==> src/rtl/sample_sched.sv <==
// ADC -> compute -> DAC sample scheduler with a compute watchdog and saturating overrun/timeout counters.
// Define SAMPLE_SCHED_HOLD_EN to keep one sample captured while busy and launch it straight after PUSH.
module sample_sched #(
   parameter int DATA_W  = 32,
   parameter int TIMEOUT = 255
) (
   input  logic              design_clk,
   input  logic              design_n_rst,
   input  logic              en,
   input  logic [DATA_W-1:0] adc_tdata,
   input  logic              adc_tvalid,
   output logic              adc_tready,
   output logic              cmp_start,
   output logic [DATA_W-1:0] cmp_x,
   input  logic              cmp_done,
   input  logic [DATA_W-1:0] cmp_y,
   output logic [DATA_W-1:0] dac_tdata,
   output logic              dac_tvalid,
   input  logic              dac_tready,
   output logic [15:0]       ovr_cnt,
   output logic [7:0]        to_cnt,
   output logic [1:0]        state
);

   typedef enum logic [1:0] {IDLE = 2'd0, RUN = 2'd1, PUSH = 2'd2} state_t;
   localparam logic [9:0] TIMEOUT_W = 10'(TIMEOUT);

   state_t            state_q, state_d;
   logic              cmp_start_q, cmp_start_d;
   logic [DATA_W-1:0] cmp_x_q, cmp_x_d;
   logic [DATA_W-1:0] dac_tdata_q, dac_tdata_d;
   logic              dac_tvalid_q, dac_tvalid_d;
   logic [15:0]       ovr_cnt_q, ovr_cnt_d;
   logic [7:0]        to_cnt_q, to_cnt_d;
   logic [9:0]        wdog_q, wdog_d;
   logic              hold_full_q, hold_full_d;
   logic [DATA_W-1:0] hold_q, hold_d;

   logic              busy_hs;
   logic              wdog_exp;
   logic              push_done;
   logic              take_full;
   logic [DATA_W-1:0] take_data;
   logic [1:0]        ovr_inc;
   logic [16:0]       ovr_sum;

   // Outside IDLE the ADC is never stalled; anything accepted there is an overrun candidate.
   assign adc_tready = (state_q == IDLE) ? en : 1'b1;

   always_comb begin
      state_d      = state_q;
      cmp_start_d  = 1'b0;
      cmp_x_d      = cmp_x_q;
      dac_tdata_d  = dac_tdata_q;
      dac_tvalid_d = dac_tvalid_q;
      to_cnt_d     = to_cnt_q;
      wdog_d       = wdog_q;
      hold_full_d  = hold_full_q;
      hold_d       = hold_q;
      ovr_inc      = 2'd0;
      busy_hs      = adc_tvalid && (state_q != IDLE);
      wdog_exp     = (wdog_q + 10'd1) >= TIMEOUT_W;
      push_done    = dac_tvalid_q && dac_tready;
`ifdef SAMPLE_SCHED_HOLD_EN
      // take_* is the hold contents including a sample arriving on this very edge (newest wins).
      take_full = hold_full_q || busy_hs;
      take_data = busy_hs ? adc_tdata : hold_q;
      if (busy_hs) begin
         hold_full_d = 1'b1;
         hold_d      = adc_tdata;
         if (hold_full_q) ovr_inc = 2'd1;
      end
`else
      take_full = 1'b0;
      take_data = hold_q;
      if (busy_hs) ovr_inc = 2'd1;
`endif
      case (state_q)
         IDLE: begin
            if (adc_tvalid && en) begin
               cmp_x_d     = adc_tdata;
               cmp_start_d = 1'b1;
               wdog_d      = 10'd0;
               state_d     = RUN;
            end
         end
         RUN: begin
            wdog_d = wdog_q + 10'd1;
            if (cmp_done) begin
               dac_tdata_d  = cmp_y;
               dac_tvalid_d = 1'b1;
               state_d      = PUSH;
            end else if (wdog_exp) begin
               wdog_d  = 10'd0;
               state_d = IDLE;
               if (to_cnt_q != 8'hFF) to_cnt_d = to_cnt_q + 8'd1;
               if (take_full) begin
                  hold_full_d = 1'b0;
                  ovr_inc     = ovr_inc + 2'd1;
               end
            end
         end
         PUSH: begin
            if (push_done) begin
               dac_tvalid_d = 1'b0;
               state_d      = IDLE;
               if (take_full) begin
                  hold_full_d = 1'b0;
                  if (en) begin
                     cmp_x_d     = take_data;
                     cmp_start_d = 1'b1;
                     wdog_d      = 10'd0;
                     state_d     = RUN;
                  end else begin
                     ovr_inc = ovr_inc + 2'd1;
                  end
               end
            end
         end
         default: state_d = IDLE;
      endcase
      ovr_sum   = {1'b0, ovr_cnt_q} + {15'd0, ovr_inc};
      ovr_cnt_d = ovr_sum[16] ? 16'hFFFF : ovr_sum[15:0];
   end

   always_ff @(posedge design_clk or negedge design_n_rst) begin
      if (!design_n_rst) begin
         state_q      <= IDLE;
         cmp_start_q  <= 1'b0;
         cmp_x_q      <= '0;
         dac_tdata_q  <= '0;
         dac_tvalid_q <= 1'b0;
         ovr_cnt_q    <= 16'd0;
         to_cnt_q     <= 8'd0;
         wdog_q       <= 10'd0;
         hold_full_q  <= 1'b0;
         hold_q       <= '0;
      end else begin
         state_q      <= state_d;
         cmp_start_q  <= cmp_start_d;
         cmp_x_q      <= cmp_x_d;
         dac_tdata_q  <= dac_tdata_d;
         dac_tvalid_q <= dac_tvalid_d;
         ovr_cnt_q    <= ovr_cnt_d;
         to_cnt_q     <= to_cnt_d;
         wdog_q       <= wdog_d;
         hold_full_q  <= hold_full_d;
         hold_q       <= hold_d;
      end
   end

   assign state      = state_q;
   assign cmp_start  = cmp_start_q;
   assign cmp_x      = cmp_x_q;
   assign dac_tdata  = dac_tdata_q;
   assign dac_tvalid = dac_tvalid_q;
   assign ovr_cnt    = ovr_cnt_q;
   assign to_cnt     = to_cnt_q;

endmodule
==> config.mk <==
export PLATFORM = asap7
export DESIGN_NAME = sample_sched
export DESIGN_NICKNAME = d
export VERILOG_FILES = /design/src/rtl/sample_sched.sv
export SDC_FILE = /design/constraint.sdc
export NUM_CORES = 1
export LEC_CHECK = 0
export BUFFER_PORTS_ARGS = -buffer_cell BUFx2_ASAP7_75t_R
export CAP_MARGIN = 10
export CORE_AREA = 1.2 1.2 13.4 13.6
export CORNER = TC
export CTS_CLUSTER_SIZE = 12
export DETAILED_ROUTE_END_ITERATION = 8
export DIE_AREA = 0 0 14.6 14.8
export PLACE_DENSITY = 0.75
export SETUP_SLACK_MARGIN = 30.0
export SLEW_MARGIN = 20
export SYNTH_ARGS = -nofsm -noshare
export SYNTH_HDL_FRONTEND = slang
export SYNTH_SLANG_ARGS = --single-unit
==> constraint.sdc <==
# times in ps, capacitances in fF
create_clock -name design_clk -period 320 [get_ports design_clk]
set_clock_uncertainty 10 [all_clocks]
set_input_delay 48 -clock design_clk [delete_from_list [all_inputs] [get_ports design_clk]]
set_output_delay 48 -clock design_clk [all_outputs]
set_load 10 [all_outputs]
==> results of run 1 <==
[final cells by class]
class / count / area [um^2]
tie cells: 102 / 4.46
well taps: 90 / 2.62
clock buffers: 10 / 1.12
flip-flops and latches: 102 / 38.7
multi-input cells: 255 / 25.2
inverters: 106 / 4.65
fillers: 752 / 49.3
repair buffers: 273 / 21.1
clock inverters: 6 / 0.539
[power groups by stage]
stage / sequential (mW) / combinational [mW] / clock (mW)
6_report: 0.648 / 1.24 / 0.204
5_1_grt: 0.658 / 1.28 / 0.218
2_1_floorplan: 0.659 / 0.937 / 0
3_5_place_dp: 0.662 / 1.19 / 0
4_1_cts: 0.649 / 1.22 / 0.208
3_3_place_gp: 0.658 / 1.18 / 0
[layer usage]
layer	share of wire, %	track usage (%)
M3	49	17.2
M7	0	0
M6	0	0
M4	9.2	2.48
M2	35	19.4
M5	6.4	3.85
[tightest hold or removal path, stage by stage]
cell	delay (ps)
BUFx2	15
BUFx2	18
AO21x1	20
[sequential cells by signal (all words and copies together) (netlist names)]
signal      flops
cmp_x          32
dac_tdata      32
cmp_start       1
to_cnt          8
state           2
wdog_q         10
ovr_cnt        16
dac_tvalid      1
[synthesized netlist by cell type (all sizes together)]
cell type,n
OA31,1
INV,106
OR2,17
OAI21,5
TIEHI,1
AND5,2
AOI22,1
AND3,8
OA21,12
AO221,1
OR5,3
OR3,9
AND2,33
OA211,2
OAI22,1
BUF,18
NOR2,39
AO21,83
AND4,3
NAND2,10
AO32,2
XNOR2,11
DFFASRHQN,102
OR4,11
[layout by cell type (no fill, tap or decap), drive strengths merged]
cell type / Yosys / routed
AND2: 33 / 33
AND3: 8 / 8
AND4: 3 / 3
AND5: 2 / 2
AO21: 83 / 83
AO221: 1 / 1
AO32: 2 / 2
AOI22: 1 / 1
BUF: 18 / 283
DFFASRHQN: 102 / 102
INV: 106 / 112
NAND2: 10 / 10
NOR2: 39 / 40
OA21: 12 / 12
OA211: 2 / 2
OA31: 1 / 1
OAI21: 5 / 5
OAI22: 1 / 1
OR2: 17 / 17
OR3: 9 / 9
OR4: 11 / 11
OR5: 3 / 3
TIEHI: 1 / 102
XNOR2: 11 / 11
[logic make-up after synthesis]
| group | synth area share (%) |
|---|---|
| other | 0.0630 |
| AO/OA/AOI/OAI | 14.8 |
| AND/OR/NAND/NOR | 18.1 |
| buffers and inverters | 8.78 |
| flip-flops | 55.7 |
| XOR/XNOR | 2.54 |
[metrics by stage]
stage	std cells	total power, mW	utilization [%]
2_1_floorplan	582	1.60	-
5_1_grt	944	2.15	66.6
6_report	944	2.09	66.6
3_3_place_gp	834	1.84	60.1
4_1_cts	895	2.08	63.7
3_5_place_dp	834	1.85	60.1
[final timing paths]
path,end,start
worst max-delay path,ovr_cnt[10],ovr_cnt[3]
worst min-delay path,cmp_x[0],adc_tdata[0]
worst max register to register,ovr_cnt[10],ovr_cnt[3]
worst min register to register,to_cnt[7],to_cnt[7]
max in group asynchronous,dac_tdata[26],design_n_rst
min in group asynchronous,cmp_x[27],design_n_rst
[what timing repair did]
item / in CTS / in global routing
resized for setup: 5 / 10
pin swaps: 9 / 14
cloned: 1 / 0
endpoints found under the hold margin: 63 / 35
setup buffers: 10 / 15
endpoints found under the setup margin: 21 / 45
hold buffers: 34 / 34
==> flow_summary.yaml, run 1 <==
status:
  outcome: "finished, final reports clean"
worst_setup_path:
  critPathMaxFanout: 6
  end_kind: "flip-flop"
  cp_num_cells: 5
  slowest_delay_ps: 66
  start_kind: "flip-flop"
  worstPathArrival_ps: 340
  crit_type: "flip-flop to flip-flop"
  r2r.worst_path.cells: 5
  path_cells: "OR4x1, OR4x1, OR5x2, NOR2x2, OR2x6"
  path_delay_family: "simple AND/OR/NAND/NOR gates"
  timing.critical_path.mode_cell: "OR4x1"
  worstPathRequired_ps: 361
  crit_buf_inv: 0
  critPathSlowestCell: "OR5x2"
  reg2reg_slack_ps: 22
logic_synthesis:
  synthCells: 481
  synth.distinct_cells: 30
  yosysSeqAreaShare_pct: 55.7
  synth_top_area_share_pct: 55.7
  synth_area_leader_cell: "DFFASRHQNx1"
  ys_top_cells_by_area: "DFFASRHQNx1, AO21x1, INVx1"
  synth.cell_area_um2: 69.4
  synth-seq-cells: 102
  synth_warnings: 1
  synth.avg_cell_area_um2: 0.144
detailed_routing:
  drt_iter0_drc: 83
  wl_mm: 1.60
  wl_m2_um: 568
  wl_m4_um: 148
  vias: 5516
  drt-wirelength-per-cell_um: 1.70
  dr_wl_m3_um: 782
  drtAntennaViolNets: 0
  drc: 0
  drtPass1Iterations: 4
  via_per_inst: 5.84
die:
  fp.dieArea_um2: 216
  ioPinCount: 163
  fp.dieH_um: 14.8
  num_rows: 45
  die_x_um: 14.6
  start_util_pct: 47.0
  core-area_um2: 148
layout:
  antenna_cells: 0
  drive_gt1_share_pct: 44.5
  fin_area_um2: 98.3
  syn_to_final_growth_pct: 41.7
  nets: 919
pwr:
  ir_worst_vdd_uv: 4460
  switchingPower_mw: 1.05
  p_clk_share_pct: 9.8
  power_frac_comb_pct: 59.3
  pwr-share-seq_pct: 31.0
  p_int_mw: 1.04
  power.leakage_nw: 73.0
  p_per_area_nw_per_um2: 21300
  p_sw_share_pct: 50.1
sta:
  slew_headroom_pct: 56.5
  setup_viol: 0
  final-max-slew-violation-count: 0
  grt_setup_unrepaired: "true"
  max_freq_mhz: 3350
  tightest_slew_ps: 139
  finalHoldViolCount: 0
  tns_ps: 0
  hold_ws_ps: 3.45
  finalCriticalPeriod_ps: 298
  worst_slack_ps: 21.8
  period_share_pct: 93.2
clock_tree:
  clkTransAtPathRegs_ps: 31
  cts_tree: "done"
  cts_buffer_depth: 2
  htreeDepth: 3
  cts.sink_count: 102
  root_buffer: "BUFx4"
  cts_buffers: 9
  clk_latency_ps: 67
global_route:
  grt_first_pass_wirelength_mm: 2.44
  grt_overflow: 0
  grt_usage_pct: 8.75
  grt_pass1_vias: 5150
  grt_max_degree: 72
place:
  dp_hpwl_mm: 1.12
  dp_worst_setup_slack_ps: 14.3
  post_dp_cell_area_um2: 88.7
  port_buffers: 162
  routabilityCongestion: 0.603
flow_run:
  maxCapViolCount: 0
hold_path:
  hold_path_class: "input pin to flip-flop"
  holdPathStages: 3
(Power assumes the default switching activity.)
==> run 2: changes to the inputs <==
--- a/config.mk
+++ b/config.mk
@@ -5,13 +5,14 @@
 export SDC_FILE = /design/constraint.sdc
 export NUM_CORES = 1
 export LEC_CHECK = 0
+export ABC_AREA = 1
 export BUFFER_PORTS_ARGS = -buffer_cell BUFx2_ASAP7_75t_R
 export CAP_MARGIN = 10
-export CORE_AREA = 1.2 1.2 13.4 13.6
+export CORE_AREA = 1.2 1.2 13.8 14
 export CORNER = TC
 export CTS_CLUSTER_SIZE = 12
 export DETAILED_ROUTE_END_ITERATION = 8
-export DIE_AREA = 0 0 14.6 14.8
+export DIE_AREA = 0 0 15 15.2
 export PLACE_DENSITY = 0.75
 export SETUP_SLACK_MARGIN = 30.0
 export SLEW_MARGIN = 20
==> flow_summary.yaml, run 2 <==
place:
  place_inst: 892
  port_buffers: 162
  dp_hpwl_mm: 1.28
  routabilityCongestion: 0.546
sta:
  setup_viol: 0
  finalHoldViolCount: 0
  slew_headroom_pct: 65.8
  grt_setup_unrepaired: "true"
  tightest_slew_ps: 110
  final-max-slew-violation-count: 0
  finalCriticalPeriod_ps: 305
  hold_ws_ps: 1.69
  max_freq_mhz: 3280
  period_share_pct: 95.2
  tns_ps: 0
global_route:
  grt_max_degree: 35
  grt_first_pass_wirelength_mm: 2.77
  grt_pass1_vias: 5802
  grt_usage_pct: 9.28
  grt_overflow: 0
pwr:
  power.leakage_nw: 78.5
  ir_worst_vdd_uv: 5340
  p_per_area_nw_per_um2: 19100
clock_tree:
  cts_buffers: 9
  cts_tree: "done"
  clkTransAtPathRegs_ps: 33
  root_buffer: "BUFx4"
  htreeDepth: 3
  cts.sink_count: 102
  clk_latency_ps: 68
  cts_buffer_depth: 2
worst_setup_path:
  crit_type: "flip-flop to flip-flop"
  end_kind: "flip-flop"
  r2r_end: "to_cnt[3]"
  start_kind: "flip-flop"
  worstPathArrival_ps: 343
  r2r-start: "wdog_q[0]"
  worstPathRequired_ps: 359
  r2r.worst_path.cells: 9
  cp-startpoint: "wdog_q[0]"
  critPathMaxFanout: 5
  crit_path_end: "to_cnt[3]"
  reg2reg_slack_ps: 15
die:
  die_x_um: 15
  fp.dieArea_um2: 228
  num_rows: 46
  start_util_pct: 47.7
  core-area_um2: 156
  ioPinCount: 163
  fp.dieH_um: 15.2
detailed_routing:
  drt_iter0_drc: 162
  drc: 0
  drt-wirelength-per-cell_um: 1.72
  via_per_inst: 5.94
  wl_mm: 1.73
  drtPass1Iterations: 4
  vias: 5981
  drtAntennaViolNets: 0
logic_synthesis:
  ys_top_cells_by_area: "DFFASRHQNx1, AO21x1, INVx1"
  synth.cell_area_um2: 74.3
  synth_ff_type: "DFFASRHQNx1"
  ys_top_cells_by_count: "INVx1, DFFASRHQNx1, AO21x1"
  synth.distinct_cells: 31
  synth-seq-cells: 102
  synth_area_leader_cell: "DFFASRHQNx1"
  synth_top_area_share_pct: 52.1
  synth_warnings: 1
  yosys.cell_count.top_type: "INVx1"
  async_flop_share_pct: 100
  synthCells: 532
  synth.avg_cell_area_um2: 0.140
  yosysSeqAreaShare_pct: 52.1
flow_run:
  maxCapViolCount: 0
layout:
  nets: 980
  mostFrequentLayoutCell: "BUFx2"
  drive_gt1_share_pct: 42.1
  syn_to_final_growth_pct: 40.4
  post-route-util_pct: 67.0
  layout_common_cells: "BUFx2, INVx1, DFFASRHQNx1, TIEHIx1, AO21x1"
  final_cell_count_no_fill: 1007
  antenna_cells: 0
status:
  outcome: "finished, final reports clean"
hold_path:
  hold_path_class: "input pin to async pin"
run 2: area by class of cell:
type | count | area [um^2]
Clock buffer | 10 | 1.09
Clock inverter | 6 | 0.846
Fill cell | 774 | 51.3
Inverter | 112 | 5.02
Multi-Input combinational cell | 298 | 29.6
Sequential cell | 102 | 38.7
Tap cell | 92 | 2.68
Tie cell | 102 | 4.46
Timing Repair Buffer | 285 | 21.9
run 2: what timing repair did:
item                                    4_1_cts  5_1_grt
pin swaps                                    16       10
gates resized for setup                       8        8
hold buffers                                 77        7
gates cloned                                  0        0
endpoints found under the hold margin       102        7
setup buffers                                 7        8
endpoints found under the setup margin       19       87
run 2: how the worst min path moves through the flow:
stage                            start            to  cells past startpoint
final                     design_n_rst   ovr_cnt[14]                      3
after global routing      adc_tdata[5]      cmp_x[5]                      3
after CTS                     cmp_y[0]  dac_tdata[0]                      3
after detailed placement    dac_tvalid    dac_tvalid                      1
after global placement      dac_tvalid    dac_tvalid                      1
after floorplan           design_n_rst     cmp_start                      0
run 2: cells by family (layout without fill, tap and decap cells):
| group | count (synthesis) | after routing | share of synthesized area (%) |
|---|---|---|---|
| xor+xnor | 14 | 14 | 3.04 |
| compound gates | 102 | 102 | 13.4 |
| simple gates | 182 | 182 | 22.9 |
| flops | 102 | 102 | 52.1 |
| other cells | 1 | 102 | 0.0589 |
| buf+inv | 131 | 413 | 8.60 |
run 2: where the power goes:
part | internal (mW) | switching (mW)
sequential | 0.530 | 0.0535
clock | 0.0739 | 0.137
combinational | 0.381 | 0.811
run 2: routing by layer:
| layer | routed length (um) | track usage (%) |
|---|---|---|
| M2 | 621 | 20.4 |
| M3 | 853 | 19.1 |
| M4 | 156 | 2.14 |
| M5 | 96 | 3.69 |
| M6 | 0 | 0 |
| M7 | 0 | 0 |
run 2: per-stage QoR:
| step | power, mW | area [um^2] | worst slack, ps |
|---|---|---|---|
| 4_1_cts | 1.98 | 103 | 15.5 |
| 6_report | 1.99 | 104 | 15.3 |
| 2_1_floorplan | 1.50 | 79.0 | -7.76 |
| 5_1_grt | 2.04 | 104 | 5.49 |
| 3_5_place_dp | 1.74 | 94.3 | 0.224 |
| 3_3_place_gp | 1.73 | 94.3 | 5.77 |
run 2: critical path: stages (launching register included):
cell         delay, ps
DFFASRHQNx1         72
NOR2x2              22
NAND2x2             22
NOR3x2              29
XOR2x2              38
AND2x4              22
OAI21x1             17
BUFx3               28
NAND2x1             12
NAND2x1             13
==> run 3: changes to the inputs <==
--- a/config.mk
+++ b/config.mk
@@ -8,11 +8,11 @@
 export ABC_AREA = 1
 export BUFFER_PORTS_ARGS = -buffer_cell BUFx2_ASAP7_75t_R
 export CAP_MARGIN = 10
-export CORE_AREA = 1.2 1.2 13.8 14
+export CORE_AREA = 1.2 1.2 13.5 13.7
 export CORNER = TC
 export CTS_CLUSTER_SIZE = 12
 export DETAILED_ROUTE_END_ITERATION = 8
-export DIE_AREA = 0 0 15 15.2
+export DIE_AREA = 0 0 14.7 14.9
 export PLACE_DENSITY = 0.75
 export SETUP_SLACK_MARGIN = 30.0
 export SLEW_MARGIN = 20
==> constraint.sdc (replaced) <==
# times in ps, capacitances in fF
create_clock -name design_clk -period 300 [get_ports design_clk]
set_clock_uncertainty 10 [all_clocks]
set_input_delay 45 -clock design_clk [delete_from_list [all_inputs] [get_ports design_clk]]
set_output_delay 45 -clock design_clk [all_outputs]
set_load 10 [all_outputs]
==> flow_summary.yaml, run 3 (synthesis gave the netlist of run 2 again) <==
status:
  outcome: "finished, violations left"
  violations: "setup timing"
layout:
  final_cell_count_no_fill: 1050
  nets: 1025
  n_fill_cell: 715
  mostFrequentLayoutCell: "BUFx2"
  drive_gt1_share_pct: 45.8
  antenna_cells: 0
  syn_to_final_growth_pct: 49.0
  layout_common_cells: "BUFx2, INVx1, DFFASRHQNx1, TIEHIx1, AO21x1"
clock_tree:
  htreeDepth: 3
  cts_tree: "done"
  root_buffer: "BUFx4"
  cts.sink_count: 102
  clk_latency_ps: 67
  cts_buffers: 9
  cts_buffer_depth: 2
  clkTransAtPathRegs_ps: 30
sta:
  period_share_pct: 101
  finalHoldViolCount: 0
  setup_viol: 7
  max_freq_mhz: 3290
  hold_ws_ps: 4.73
  slew_headroom_pct: 60.0
  grt_setup_unrepaired: "true"
  worst_slack_ps: -4.20
  tightest_slew_ps: 128
  final-max-slew-violation-count: 0
  finalCriticalPeriod_ps: 304
place:
  port_buffers: 162
  routabilityCongestion: 0.555
  dp_worst_setup_slack_ps: -21.5
  place_inst: 901
  dp_hpwl_mm: 1.26
global_route:
  grt_max_degree: 41
  grt_first_pass_wirelength_mm: 2.80
  grt_usage_pct: 9.76
  grt_overflow: 0
  grt_pass1_vias: 5869
worst_setup_path:
  worstPathRequired_ps: 340
  worstPathArrival_ps: 344
  start_kind: "flip-flop"
  critPathMaxFanout: 6
  end_kind: "flip-flop"
  crit_type: "flip-flop to flip-flop"
detailed_routing:
  drt_iter0_drc: 135
  via_per_inst: 6.03
  vias: 6329
  wl_mm: 1.87
  drc: 0
  drt-wirelength-per-cell_um: 1.78
  drtAntennaViolNets: 0
  drtPass1Iterations: 6
hold_path:
  hold_path_class: "input pin to flip-flop"
die:
  fp.dieH_um: 14.9
  core-area_um2: 149
  ioPinCount: 163
  start_util_pct: 49.9
  fp.dieArea_um2: 219
  die_x_um: 14.7
  num_rows: 45
flow_run:
  maxCapViolCount: 0
pwr:
  p_per_area_nw_per_um2: 20000
  total_power_mw: 2.21
  power.leakage_nw: 90.8
  ir_worst_vdd_uv: 5930
## run 3: path summary, 6_finish.rpt
check	from	endpoint	slack, ps	cells past startpoint
worst max-delay path	wdog_q[3]	to_cnt[4]	-4	12
worst min-delay path	adc_tdata[1]	cmp_x[1]	5	3
worst max register to register	wdog_q[3]	to_cnt[4]	-4	12
worst min register to register	dac_tvalid	dac_tvalid	48	1
max in group asynchronous	design_n_rst	state[1]	205	4
min in group asynchronous	design_n_rst	dac_tdata[31]	19	4
## run 3: where the power goes
group | internal (mW) | switching [mW] | leakage (nW)
logic | 0.480 | 0.896 | 72.1
clock network | 0.0691 | 0.144 | 1.80
registers | 0.565 | 0.0575 | 16.9
## run 3: area by class of cell
type | count | area [um^2] | area share (%)
clock inverters | 6 | 0.773 | 0.698
multi-input cells | 298 | 31.0 | 28.0
clock buffers | 10 | 0.991 | 0.895
well taps | 90 | 2.62 | 2.37
flip-flops and latches | 102 | 38.7 | 34.9
inverters | 112 | 5.07 | 4.58
repair buffers | 330 | 27.2 | 24.5
tie cells | 102 | 4.46 | 4.03
## run 3: stage by stage
stage	TNS [ps]	instance area (um^2)	util, %
detailed placement	-175	95.4	64.0
CTS	-12.6	105	70.7
global placement	-55.9	95.4	64.0
finish	-21.8	111	74.3
floorplan	-506	79.1	-
global route	-148	111	74.3
## run 3: metal layers
metal | global-route usage (%) | wire, um | vias up
M7 | 0 | 0 | -
M1 | - | - | 2376
M5 | 3.52 | 81 | 0
M3 | 19.7 | 941 | 471
M6 | 0 | 0 | 0
M4 | 2.52 | 209 | 99
M2 | 21.9 | 638 | 3383
## run 3: critical path: stages, from the launching register on
cell	delay, ps
DFFASRHQNx1	67
NOR2x1	24
NAND2x2	27
NOR2x2	18
NAND2x2	18
BUFx3	21
OAI21x1	10
NAND2x1	15
NOR2x1	15
AOI21x1	15
BUFx6f	22
NAND2x1	11
NAND2x1	13
## run 3: what timing repair did
| action | 4_1_cts | 5_1_grt |
|---|---|---|
| hold buffers | 85 | 14 |
| setup endpoints to repair | 42 | 87 |
| gates resized for setup | 24 | 58 |
| pin swaps | 15 | 51 |
| endpoints found under the hold margin | 93 | 17 |
| setup buffers | 14 | 14 |
| gates cloned | 0 | 6 |
